===== src/rtl/booth_mac_accumulator.sv =====
// booth_mac_accumulator
// Sums a programmable number of signed Booth-multiplier products into a wide
// accumulator and returns the dot-product over a valid/ready handshake.
// A sticky overflow flag reports any ACC_W signed overflow within a job.
// Optional build macro: BOOTH_MAC_SATURATE_EN -- when defined the accumulator
// clamps to the signed max/min on overflow; otherwise it wraps modulo 2^ACC_W.
module booth_mac_accumulator #(
  parameter int PROD_W = 32,
  parameter int ACC_W  = 40,
  parameter int CNT_W  = 8
) (
  input  logic              clk,
  input  logic              rst,
  input  logic              start,
  input  logic [CNT_W-1:0]  len,
  input  logic              prod_valid,
  input  logic [PROD_W-1:0] prod,
  output logic              prod_ready,
  output logic              acc_valid,
  output logic [ACC_W-1:0]  acc_out,
  input  logic              acc_ready,
  output logic              busy,
  output logic              overflow
);

  typedef enum logic [1:0] {
    IDLE  = 2'd0,
    ACCUM = 2'd1,
    HOLD  = 2'd2
  } state_t;

`ifdef BOOTH_MAC_SATURATE_EN
  localparam logic [ACC_W-1:0] ACC_MAX = {1'b0, {(ACC_W-1){1'b1}}};
  localparam logic [ACC_W-1:0] ACC_MIN = {1'b1, {(ACC_W-1){1'b0}}};
`endif

  state_t             state_q, state_d;
  logic [ACC_W-1:0]   acc_q, acc_d;
  logic [CNT_W-1:0]   rem_q, rem_d;
  logic               ovf_q, ovf_d;
  logic               acc_valid_q, acc_valid_d;
  logic               busy_q, busy_d;

  logic [ACC_W:0]     sum_ext;
  logic               sum_ovf;
  logic [ACC_W-1:0]   sum_res;

  // One-bit-wider signed sum; the two top bits disagree exactly on overflow.
  always_comb begin
    sum_ext = {acc_q[ACC_W-1], acc_q}
            + {{(ACC_W+1-PROD_W){prod[PROD_W-1]}}, prod};
    sum_ovf = sum_ext[ACC_W] ^ sum_ext[ACC_W-1];
`ifdef BOOTH_MAC_SATURATE_EN
    // The extra MSB holds the true sign, so it picks the clamp direction.
    if (sum_ovf) begin
      sum_res = sum_ext[ACC_W] ? ACC_MIN : ACC_MAX;
    end else begin
      sum_res = sum_ext[ACC_W-1:0];
    end
`else
    sum_res = sum_ext[ACC_W-1:0];
`endif
  end

  // Next-state and datapath update for the IDLE/ACCUM/HOLD job sequencer.
  always_comb begin
    state_d = state_q;
    acc_d   = acc_q;
    rem_d   = rem_q;
    ovf_d   = ovf_q;
    case (state_q)
      IDLE: begin
        if (start) begin
          acc_d   = '0;
          ovf_d   = 1'b0;
          rem_d   = len;
          state_d = (len != '0) ? ACCUM : HOLD;
        end
      end
      ACCUM: begin
        if (prod_valid) begin
          acc_d = sum_res;
          rem_d = rem_q - CNT_W'(1);
          if (sum_ovf) begin
            ovf_d = 1'b1;
          end
          if (rem_q == CNT_W'(1)) begin
            state_d = HOLD;
          end
        end
      end
      HOLD: begin
        if (acc_ready) begin
          state_d = IDLE;
        end
      end
      default: state_d = IDLE;
    endcase
    acc_valid_d = (state_d == HOLD);
    busy_d      = (state_d != IDLE);
  end

  // State and registered outputs; reset discards any job in flight.
  always_ff @(posedge clk) begin
    if (rst) begin
      state_q     <= IDLE;
      acc_q       <= '0;
      rem_q       <= '0;
      ovf_q       <= 1'b0;
      acc_valid_q <= 1'b0;
      busy_q      <= 1'b0;
    end else begin
      state_q     <= state_d;
      acc_q       <= acc_d;
      rem_q       <= rem_d;
      ovf_q       <= ovf_d;
      acc_valid_q <= acc_valid_d;
      busy_q      <= busy_d;
    end
  end

  // prod_ready depends only on the current state, never on prod_valid.
  assign prod_ready = (state_q == ACCUM);
  assign acc_valid  = acc_valid_q;
  assign acc_out    = acc_q;
  assign busy       = busy_q;
  assign overflow   = ovf_q;

endmodule


===== config.mk =====
export PLATFORM = asap7
export DESIGN_NAME = booth_mac_accumulator
export DESIGN_NICKNAME = d
export VERILOG_FILES = /design/src/rtl/booth_mac_accumulator.sv
export SDC_FILE = /design/constraint.sdc
export NUM_CORES = 1
export LEC_CHECK = 0
export CELL_PAD_IN_SITES_DETAIL_PLACEMENT = 0
export CELL_PAD_IN_SITES_GLOBAL_PLACEMENT = 2
export CORE_MARGIN = 1
export CORE_UTILIZATION = 40
export CORNER = WC
export CTS_BUF_LIST = BUFx4_ASAP7_75t_R
export DETAILED_ROUTE_END_ITERATION = 10
export DONT_BUFFER_PORTS = 1
export PLACE_DENSITY_LB_ADDON = 0.1
export SLEW_MARGIN = 5
export SYNTH_ARGS = -nofsm -noshare
export SYNTH_HDL_FRONTEND = slang
export SYNTH_SLANG_ARGS = --single-unit

===== constraint.sdc =====
# times in ps, capacitances in fF
create_clock -name clk -period 970 [get_ports clk]
set_input_delay 145.5 -clock clk [delete_from_list [all_inputs] [get_ports clk]]
set_output_delay 145.5 -clock clk [all_outputs]
set_load 0.5 [all_outputs]

==> reports/metrics.yaml, run 1 <==
finalCriticalPeriod_ps: 655
postSynth.asyncResetShare_pct: 0
grt_max_degree: 33
synthesis.nets: 801
ys.flop_type: "DFFHQNx1"
worstSetupPathDepth: 13
p_leak_nw: 1110
final_net_count: 776
status: "completed"
clkPwrFrac_pct: 20.2
grt.total_usage_pct: 9.35
power_frac_comb_pct: 38.8
fin_util_pct: 41.1
syn_inst: 755
clockRootBuffer: "BUFx4"
synth_seq_area_share_pct: 17.6
seq_power_share_pct: 40.9
final_hold_viol_count: 0
fillers: 1122
yosysMostFrequentCell: "AND2x2"
dp_hpwl_um: 1660
p_int_mw: 0.0912
cts_sinks: 52
ys_top_cells_by_count: "73 x AND2x2, 67 x INVx1, 57 x AO21x1"
first_pass_iters: 3
crit_type: "register to register"
grt_pass1_vias: 6426
crit_top_cell: "MAJx2"
synth_seq_cells: 52
wl_per_cell_um: 2.60
die-area_um2: 278
num_vias: 6857
rows: 54
routed_wl_um: 2180
cts_made_buffers: 5
worstMarginPinSlew_ps: 254
cp_max_fo: 4
start_util_pct: 40.4
via_per_inst: 8.17
hp-class: "input port to register"
crit_required_ps: 1040
synth.top_cell.area_share_pct: 17.6
arrival_ps: 725
p_per_area_nw_per_um2: 1620
io_pins: 89
cap_viol_max_count: 0
postCtsHoldBufs: 0
synth_top_cell_by_area: "DFFHQNx1"
relSlewSlack_pct: 20.5
htreeDepth: 2
grt_pass1_wl_um: 3380
grt_overflow: 0
maxSlewViolCount: 0
crit_family: "simple AND/OR/NAND/NOR gates"
rr_worst_depth: 13
finalSetupTns_ps: 0
drtIter0Drc: 141
swShare_pct: 35.0
globalplace.congestion: 0.570
cts_setup_buffers: 0
avgSynthCellArea_um2: 0.114
rsz0062_at_grt: "no"
synthToLayoutAreaGrowth_pct: 1.88
drc_errors: 0
ant_nets: 0
crit_buf_inv: 2
slowest_stage: "DFFHQNx1"
clock_latency_ps: 91
drive_gt1_share_pct: 37.5
crit_path_end_kind: "register"
worstPathCellList: "INVx2, AND2x2, FAx1, INVx1, MAJx2, MAJx2, AO21x1, AND5x1, OR3x1, AO221x1, XNOR2x2, OR4x1, OAI21x1"
fp.dieH_um: 16.7
critPathLaunchType: "register"
ir_drop_mv: 0.622
period_share_pct: 67.5
post_cts_resized: 0
yosys_warnings: 1
synth_top_cells_by_area: "DFFHQNx1 18%, XNOR2x2 9.5%, AND2x2 7.4%"
cts_tree: "done"
numPortBuffers: 0
fin_worst_skew_ps: 6.97
synth_cell_types: 39
core-area_um2: 213
max_stage_delay_ps: 94
fmax_ghz: 1.53
cts_buffer_depth: 2
p_switching_mw: 0.0496
num_antenna_cells: 0
clk_pin_slew_ps: 49
synth_area_um2: 86.2
die_w_um: 16.7
hold_depth: 1
setup_viol: 0
cell families after synthesis:
family / share of synthesized area [%]
AO/OA/AOI/OAI: 33.7
buffers and inverters: 7.24
flip-flops: 17.6
adder cells (fa/ha/maj): 1.46
AND/OR/NAND/NOR: 29.0
XOR/XNOR: 11.0
state kept, by name, indices dropped and copies added, names as in the netlist:
signal and flops:
overflow 1, rem_q 8, acc_out 40, state_q 2, busy 1
layout by cell type (no fill, tap or decap), drive strengths merged, types with 8 or more instances in the layout:
cell type / netlist / final
AOI21: 25 / 25
NOR2: 17 / 17
AOI211: 12 / 12
MAJ: 8 / 8
AO32: 19 / 19
AO22: 9 / 9
AND3: 48 / 48
INV: 78 / 80
AND2: 73 / 73
OA211: 32 / 32
XNOR2: 53 / 53
AND4: 13 / 13
OR3: 22 / 22
AO221: 12 / 12
OAI21: 18 / 18
DFFHQN: 52 / 52
OR2: 25 / 25
OA21: 42 / 42
BUF: 36 / 10
NAND2: 43 / 43
OR4: 19 / 19
AO21: 57 / 57
power by group through the flow:
stage               Sequential, mW  Combinational [mW]  Clock [mW]
floorplan                   0.0589              0.0520           0
global placement            0.0602              0.0549           0
detailed placement          0.0602              0.0552           0
CTS                         0.0580              0.0554      0.0293
global route                0.0584              0.0581      0.0309
finish                      0.0581              0.0551      0.0287
worst paths after layout:
| path | end | slack, ps | from |
|---|---|---|---|
| setup / recovery | acc_out[28] | 315 | acc_out[0] |
| hold / removal | acc_out[3] | 40 | rst |
| setup reg to reg | acc_out[28] | 315 | acc_out[0] |
| hold reg to reg | acc_out[29] | 77 | acc_out[29] |
cell type report:
cell class	instances	area, µm²	share of cell area, %
clock buffers	6	0.612	0.698
clock inverters	2	0.190	0.216
inverters	78	3.62	4.12
multi-input cells	589	64.7	73.8
flip-flops and latches	52	15.2	17.3
well taps	108	3.15	3.59
repair buffers	4	0.292	0.332
stage by stage:
stage | cell area, µm² | worst slack (ps) | total power [mW] | hold slack (ps) | std cells
final | 87.8 | 315 | 0.142 | 40.3 | 839
after CTS | 87.8 | 311 | 0.143 | 36.4 | 839
after floorplan | 86.2 | 310 | 0.111 | 74.1 | 755
after global routing | 87.8 | 293 | 0.147 | 34.3 | 839
after detailed placement | 87.0 | 282 | 0.115 | 76.7 | 831
after global placement | 87.0 | 289 | 0.115 | 75.9 | 831
layer usage:
layer / global-route usage, % / wire length [µm] / up-vias
M3: 20.0 / 1100 / 344
M5: 1.93 / 66 / 0
M6: 0 / 0 / 0
M4: 2.97 / 175 / 53
M2: 20.3 / 844 / 3799
M1: - / - / 2661
M7: 0 / 0 / -
Note: power is estimated with default switching activity, not from simulation.
==> inputs of run 2 (changes only) <==
clock period = 685 ps   (was 970 ps; I/O delays follow)
==> run 2 against run 1 <==
  * Final area grew 0.56%
  * Critical path type unchanged
  * Utilization grew 0.23 points
  * Worst setup slack lost 280 ps
  * Non-clock buffer count grew 7
  * Sequential cell count is the same
  * Via count grew 0.48%
  * Clock power grew 37%
  * Register-to-register slack lost 280 ps
  * Combinational power grew 43%
==> reports/metrics.yaml, run 2 (same netlist as run 1, synthesis figures left out) <==
final_net_count: 783
cts_buffer_depth: 2
die_w_um: 16.7
drive_gt1_share_pct: 38.1
hp-class: "input port to register"
arrival_ps: 720
p_leak_nw: 1120
fin_util_pct: 41.4
dp_hpwl_um: 1680
num_vias: 6890
wl_per_cell_um: 2.64
dp_cells: 834
wl_m4_um: 157
cp_max_fo: 4
wl_m2_um: 890
finalSetupTns_ps: 0
cap_viol_max_count: 0
clk_pin_slew_ps: 50
post_cts_resized: 0
final_hold_viol_count: 0
io_pins: 89
fin_worst_skew_ps: 9.05
rsz0062_at_grt: "no"
routed_wl_um: 2230
cts_sinks: 52
grt_max_degree: 33
period_share_pct: 95.0
fmax_ghz: 1.54
htreeDepth: 2
first_pass_iters: 4
fp.dieH_um: 16.7
num_antenna_cells: 0
crit_required_ps: 755
critPathLaunchType: "register"
clock_latency_ps: 93
grt.total_usage_pct: 9.46
clockRootBuffer: "BUFx4"
stdcell_count: 846
die-area_um2: 278
rows: 54
hold_ws_ps: 16.0
relSlewSlack_pct: 28.3
setup_viol: 0
crit_type: "register to register"
drc_errors: 0
numPortBuffers: 0
finalCriticalPeriod_ps: 651
maxSlewViolCount: 0
crit_path_end_kind: "register"
grt_pass1_wl_um: 3380
via_per_inst: 8.14
final_cell_mix: "73 x AND2x2, 67 x INVx1, 57 x AO21x1, 52 x DFFHQNx1, 51 x XNOR2x2"
drtIter0Drc: 165
globalplace.congestion: 0.553
final_common_cell: "AND2x2"
fillers: 1121
largest_register_ffs: 40
ir_drop_mv: 0.811
grt_pass1_vias: 6392
ant_nets: 0
core-area_um2: 213
dp_slack_ps: 31.7
worstMarginPinSlew_ps: 229
grt_overflow: 0
cts_made_buffers: 5
start_util_pct: 40.4
route.m3.wl_um: 1110
p_per_area_nw_per_um2: 2270
status: "completed"
cts_tree: "done"
fin_ws_ps: 34.1
synthToLayoutAreaGrowth_pct: 2.45
==> run 2: cell types whose count changed in the layout (fill, tap and decap cells not counted), sizes merged <==
cell | previous run | this run
BUF | 10 | 16
INV | 80 | 81
==> run 2: where the power goes <==
group / internal (mW) / switching (mW)
clock network: 0.0121 / 0.0273
logic: 0.0392 / 0.0388
registers: 0.0764 / 0.00563
==> run 2: final timing paths <==
path | from | endpoint | slack [ps] | depth (start not counted)
hold reg to reg | acc_out[29] | acc_out[29] | 77 | 1
setup / recovery | acc_out[0] | acc_out[28] | 34 | 13
setup reg to reg | acc_out[0] | acc_out[28] | 34 | 13
hold / removal | rst | rem_q[5] | 16 | 2
==> run 2: metrics by stage <==
stage	total power [mW]	area, µm²
6_report	0.200	88.3
2_1_floorplan	0.157	86.2
3_3_place_gp	0.163	87.2
4_1_cts	0.201	88.1
3_5_place_dp	0.163	87.2
5_1_grt	0.208	88.3
==> run 2: layout make-up <==
cell class	instances	area (µm²)	area share, %
sequential	52	15.2	17.2
multi-input combinational	589	64.7	73.4
tap	108	3.15	3.57
clock inverter	3	0.233	0.264
timing repair buffer	11	0.846	0.958
clock buffer	5	0.510	0.578
inverter	78	3.62	4.10
==> run 2: layer usage <==
metal / GRT usage, % / up-vias / share of wire [%]
M1: - / 2675 / -
M2: 20.7 / 3852 / 40
M4: 2.78 / 56 / 7.0
M6: 0 / 0 / 0
M7: 0 / - / 0
M5: 2.31 / 0 / 3.4
M3: 19.9 / 307 / 50
==> run 2: timing repair <==
item | CTS | global route
hold buffers | 2 | 0
setup buffers | 0 | 2
hold endpoints to repair | 13 | 0
endpoints found under the setup margin | 0 | 1
==> run 2: critical path: stages, from the launching register on <==
cell      delay [ps]
DFFHQNx1          94
INVx2             21
AND2x2            38
FAx1              40
INVx1             25
MAJx2             49
MAJx2             47
AO21x1            43
AND5x1            43
OR3x1             55
AO221x1           50
XNOR2x2           44
OR4x1             65
OAI21x1           15
==> inputs of run 3 (changes only) <==
MAX_ROUTING_LAYER = M5   (was unset)
==> run 3 against run 2 <==
  * Maximum frequency is 0.75% lower
  * Highest routed layer unchanged
  * Critical endpoint unchanged
  * Final area down 0.15%
  * Combinational power about the same
  * Clock power hardly changed
  * Total power barely moved
  * Via count barely moved
==> reports/metrics.yaml, run 3 (same netlist as run 1, synthesis figures left out) <==
status: "completed"
cap_viol_max_count: 0
core-area_um2: 213
place_area_um2: 87.2
grt.total_usage_pct: 12.3
critPathLaunchType: "register"
grt_overflow: 0
crit_required_ps: 752
arrival_ps: 723
largest_register_ffs: 40
hp-class: "input port to register"
worstPathCellList: "INVx2, AND2x2, FAx1, INVx1, MAJx2, MAJx2, AO21x1, AND5x1, OR3x1, AO221x1, XNOR2x2, OR4x1, OAI21x1"
setup_viol: 0
endpoint: "acc_out[28]"
globalplace.congestion: 0.610
drc_errors: 0
final_net_count: 781
p_leak_nw: 1110
crit_family: "simple AND/OR/NAND/NOR gates"
synthToLayoutAreaGrowth_pct: 2.30
crit_path_start: "acc_out[0]"
io_pins: 89
rows: 54
final_hold_viol_count: 0
cts_sinks: 52
htreeDepth: 2
routed_wl_um: 2220
reg2reg_from: "acc_out[0]"
wl_per_cell_um: 2.63
finalSetupTns_ps: 0
fin_area_um2: 88.1
rsz0062_at_grt: "no"
drtIter0Drc: 133
cts_made_buffers: 5
rr_worst_depth: 13
final_common_cell: "AND2x2"
multi_input_area_um2: 64.7
finalPower_mw: 0.201
start_util_pct: 40.4
fp.dieH_um: 16.7
cts_tree: "done"
grt_pass1_vias: 6406
clock_latency_ps: 90
crit_type: "register to register"
worstSetupPathDepth: 13
finalCriticalPeriod_ps: 656
cp_max_fo: 4
num_vias: 6895
worstMarginPinSlew_ps: 225
clk_pin_slew_ps: 49
final_cell_mix: "73 x AND2x2, 67 x INVx1, 57 x AO21x1, 52 x DFFHQNx1, 51 x XNOR2x2"
seqCellArea_um2: 15.2
hold_ws_ps: 17.3
clockRootBuffer: "BUFx4"
dp_hpwl_um: 1680
max_stage_delay_ps: 94
regToRegSetupSlack_ps: 29
grt_max_degree: 33
ant_nets: 0
drive_gt1_share_pct: 37.9
slowest_stage: "DFFHQNx1"
fillers: 1110
fmax_ghz: 1.52
period_share_pct: 95.7
first_pass_iters: 4
reg2reg_to: "acc_out[28]"
numPortBuffers: 0
die_w_um: 16.7
relSlewSlack_pct: 29.7
crit_buf_inv: 2
crit_top_cell: "MAJx2"
die-area_um2: 278
via_per_inst: 8.17
ir_drop_mv: 0.689
cts_setup_buffers: 0
maxSlewViolCount: 0
crit_path_end_kind: "register"
cts_buffer_depth: 2
grt_pass1_wl_um: 3380
p_per_area_nw_per_um2: 2280
fin_worst_skew_ps: 7.47
num_antenna_cells: 0
## run 3: worst min path at each step
stage	depth (start not counted)	end	startpoint
CTS	2	rem_q[5]	rst
detailed placement	1	acc_out[29]	acc_out[29]
global route	2	rem_q[5]	rst
global placement	1	acc_out[29]	acc_out[29]
finish	2	rem_q[5]	rst
floorplan	1	acc_out[29]	acc_out[29]
## run 3: timing repair
item | in CTS | in global routing
hold buffers | 2 | 0
hold endpoints to repair | 12 | 0
gates resized for setup | 0 | 0
## run 3: power breakdown
part           internal, mW  switching, mW  leakage, nW
registers            0.0764        0.00566          136
clock network        0.0134         0.0261         12.0
logic                0.0391         0.0387          966
## run 3: layer usage
metal / part of all wire, % / wire, µm / global-route usage [%]
M6: 0 / 0 / -
M7: 0 / 0 / -
M5: 3.4 / 75 / 2.18
M2: 40 / 884 / 20.8
M3: 49 / 1090 / 19.7
M4: 7.8 / 174 / 3.03
## run 3: layout make-up
type	instances	share of cell area [%]
Tap cell	108	3.57
Inverter	78	4.10
Clock buffer	6	0.695
Multi-Input combinational cell	589	73.5
Clock inverter	2	0.165
Timing Repair Buffer	9	0.794
Sequential cell	52	17.2
## run 3: worst reg2reg max path, stage delays in order, from the launching register on
cell	delay [ps]
DFFHQNx1	94
INVx2	22
AND2x2	37
FAx1	43
INVx1	26
MAJx2	50
MAJx2	47
AO21x1	43
AND5x1	43
OR3x1	55
AO221x1	50
XNOR2x2	44
OR4x1	64
OAI21x1	14
## run 3: stage by stage
step	utilization [%]	setup slack, ps	std cells
CTS	41.3	27.7	844
finish	41.3	29.1	844
floorplan	-	66.2	755
detailed placement	40.9	34.8	834
global route	41.3	4.85	844
global placement	40.9	41.3	834
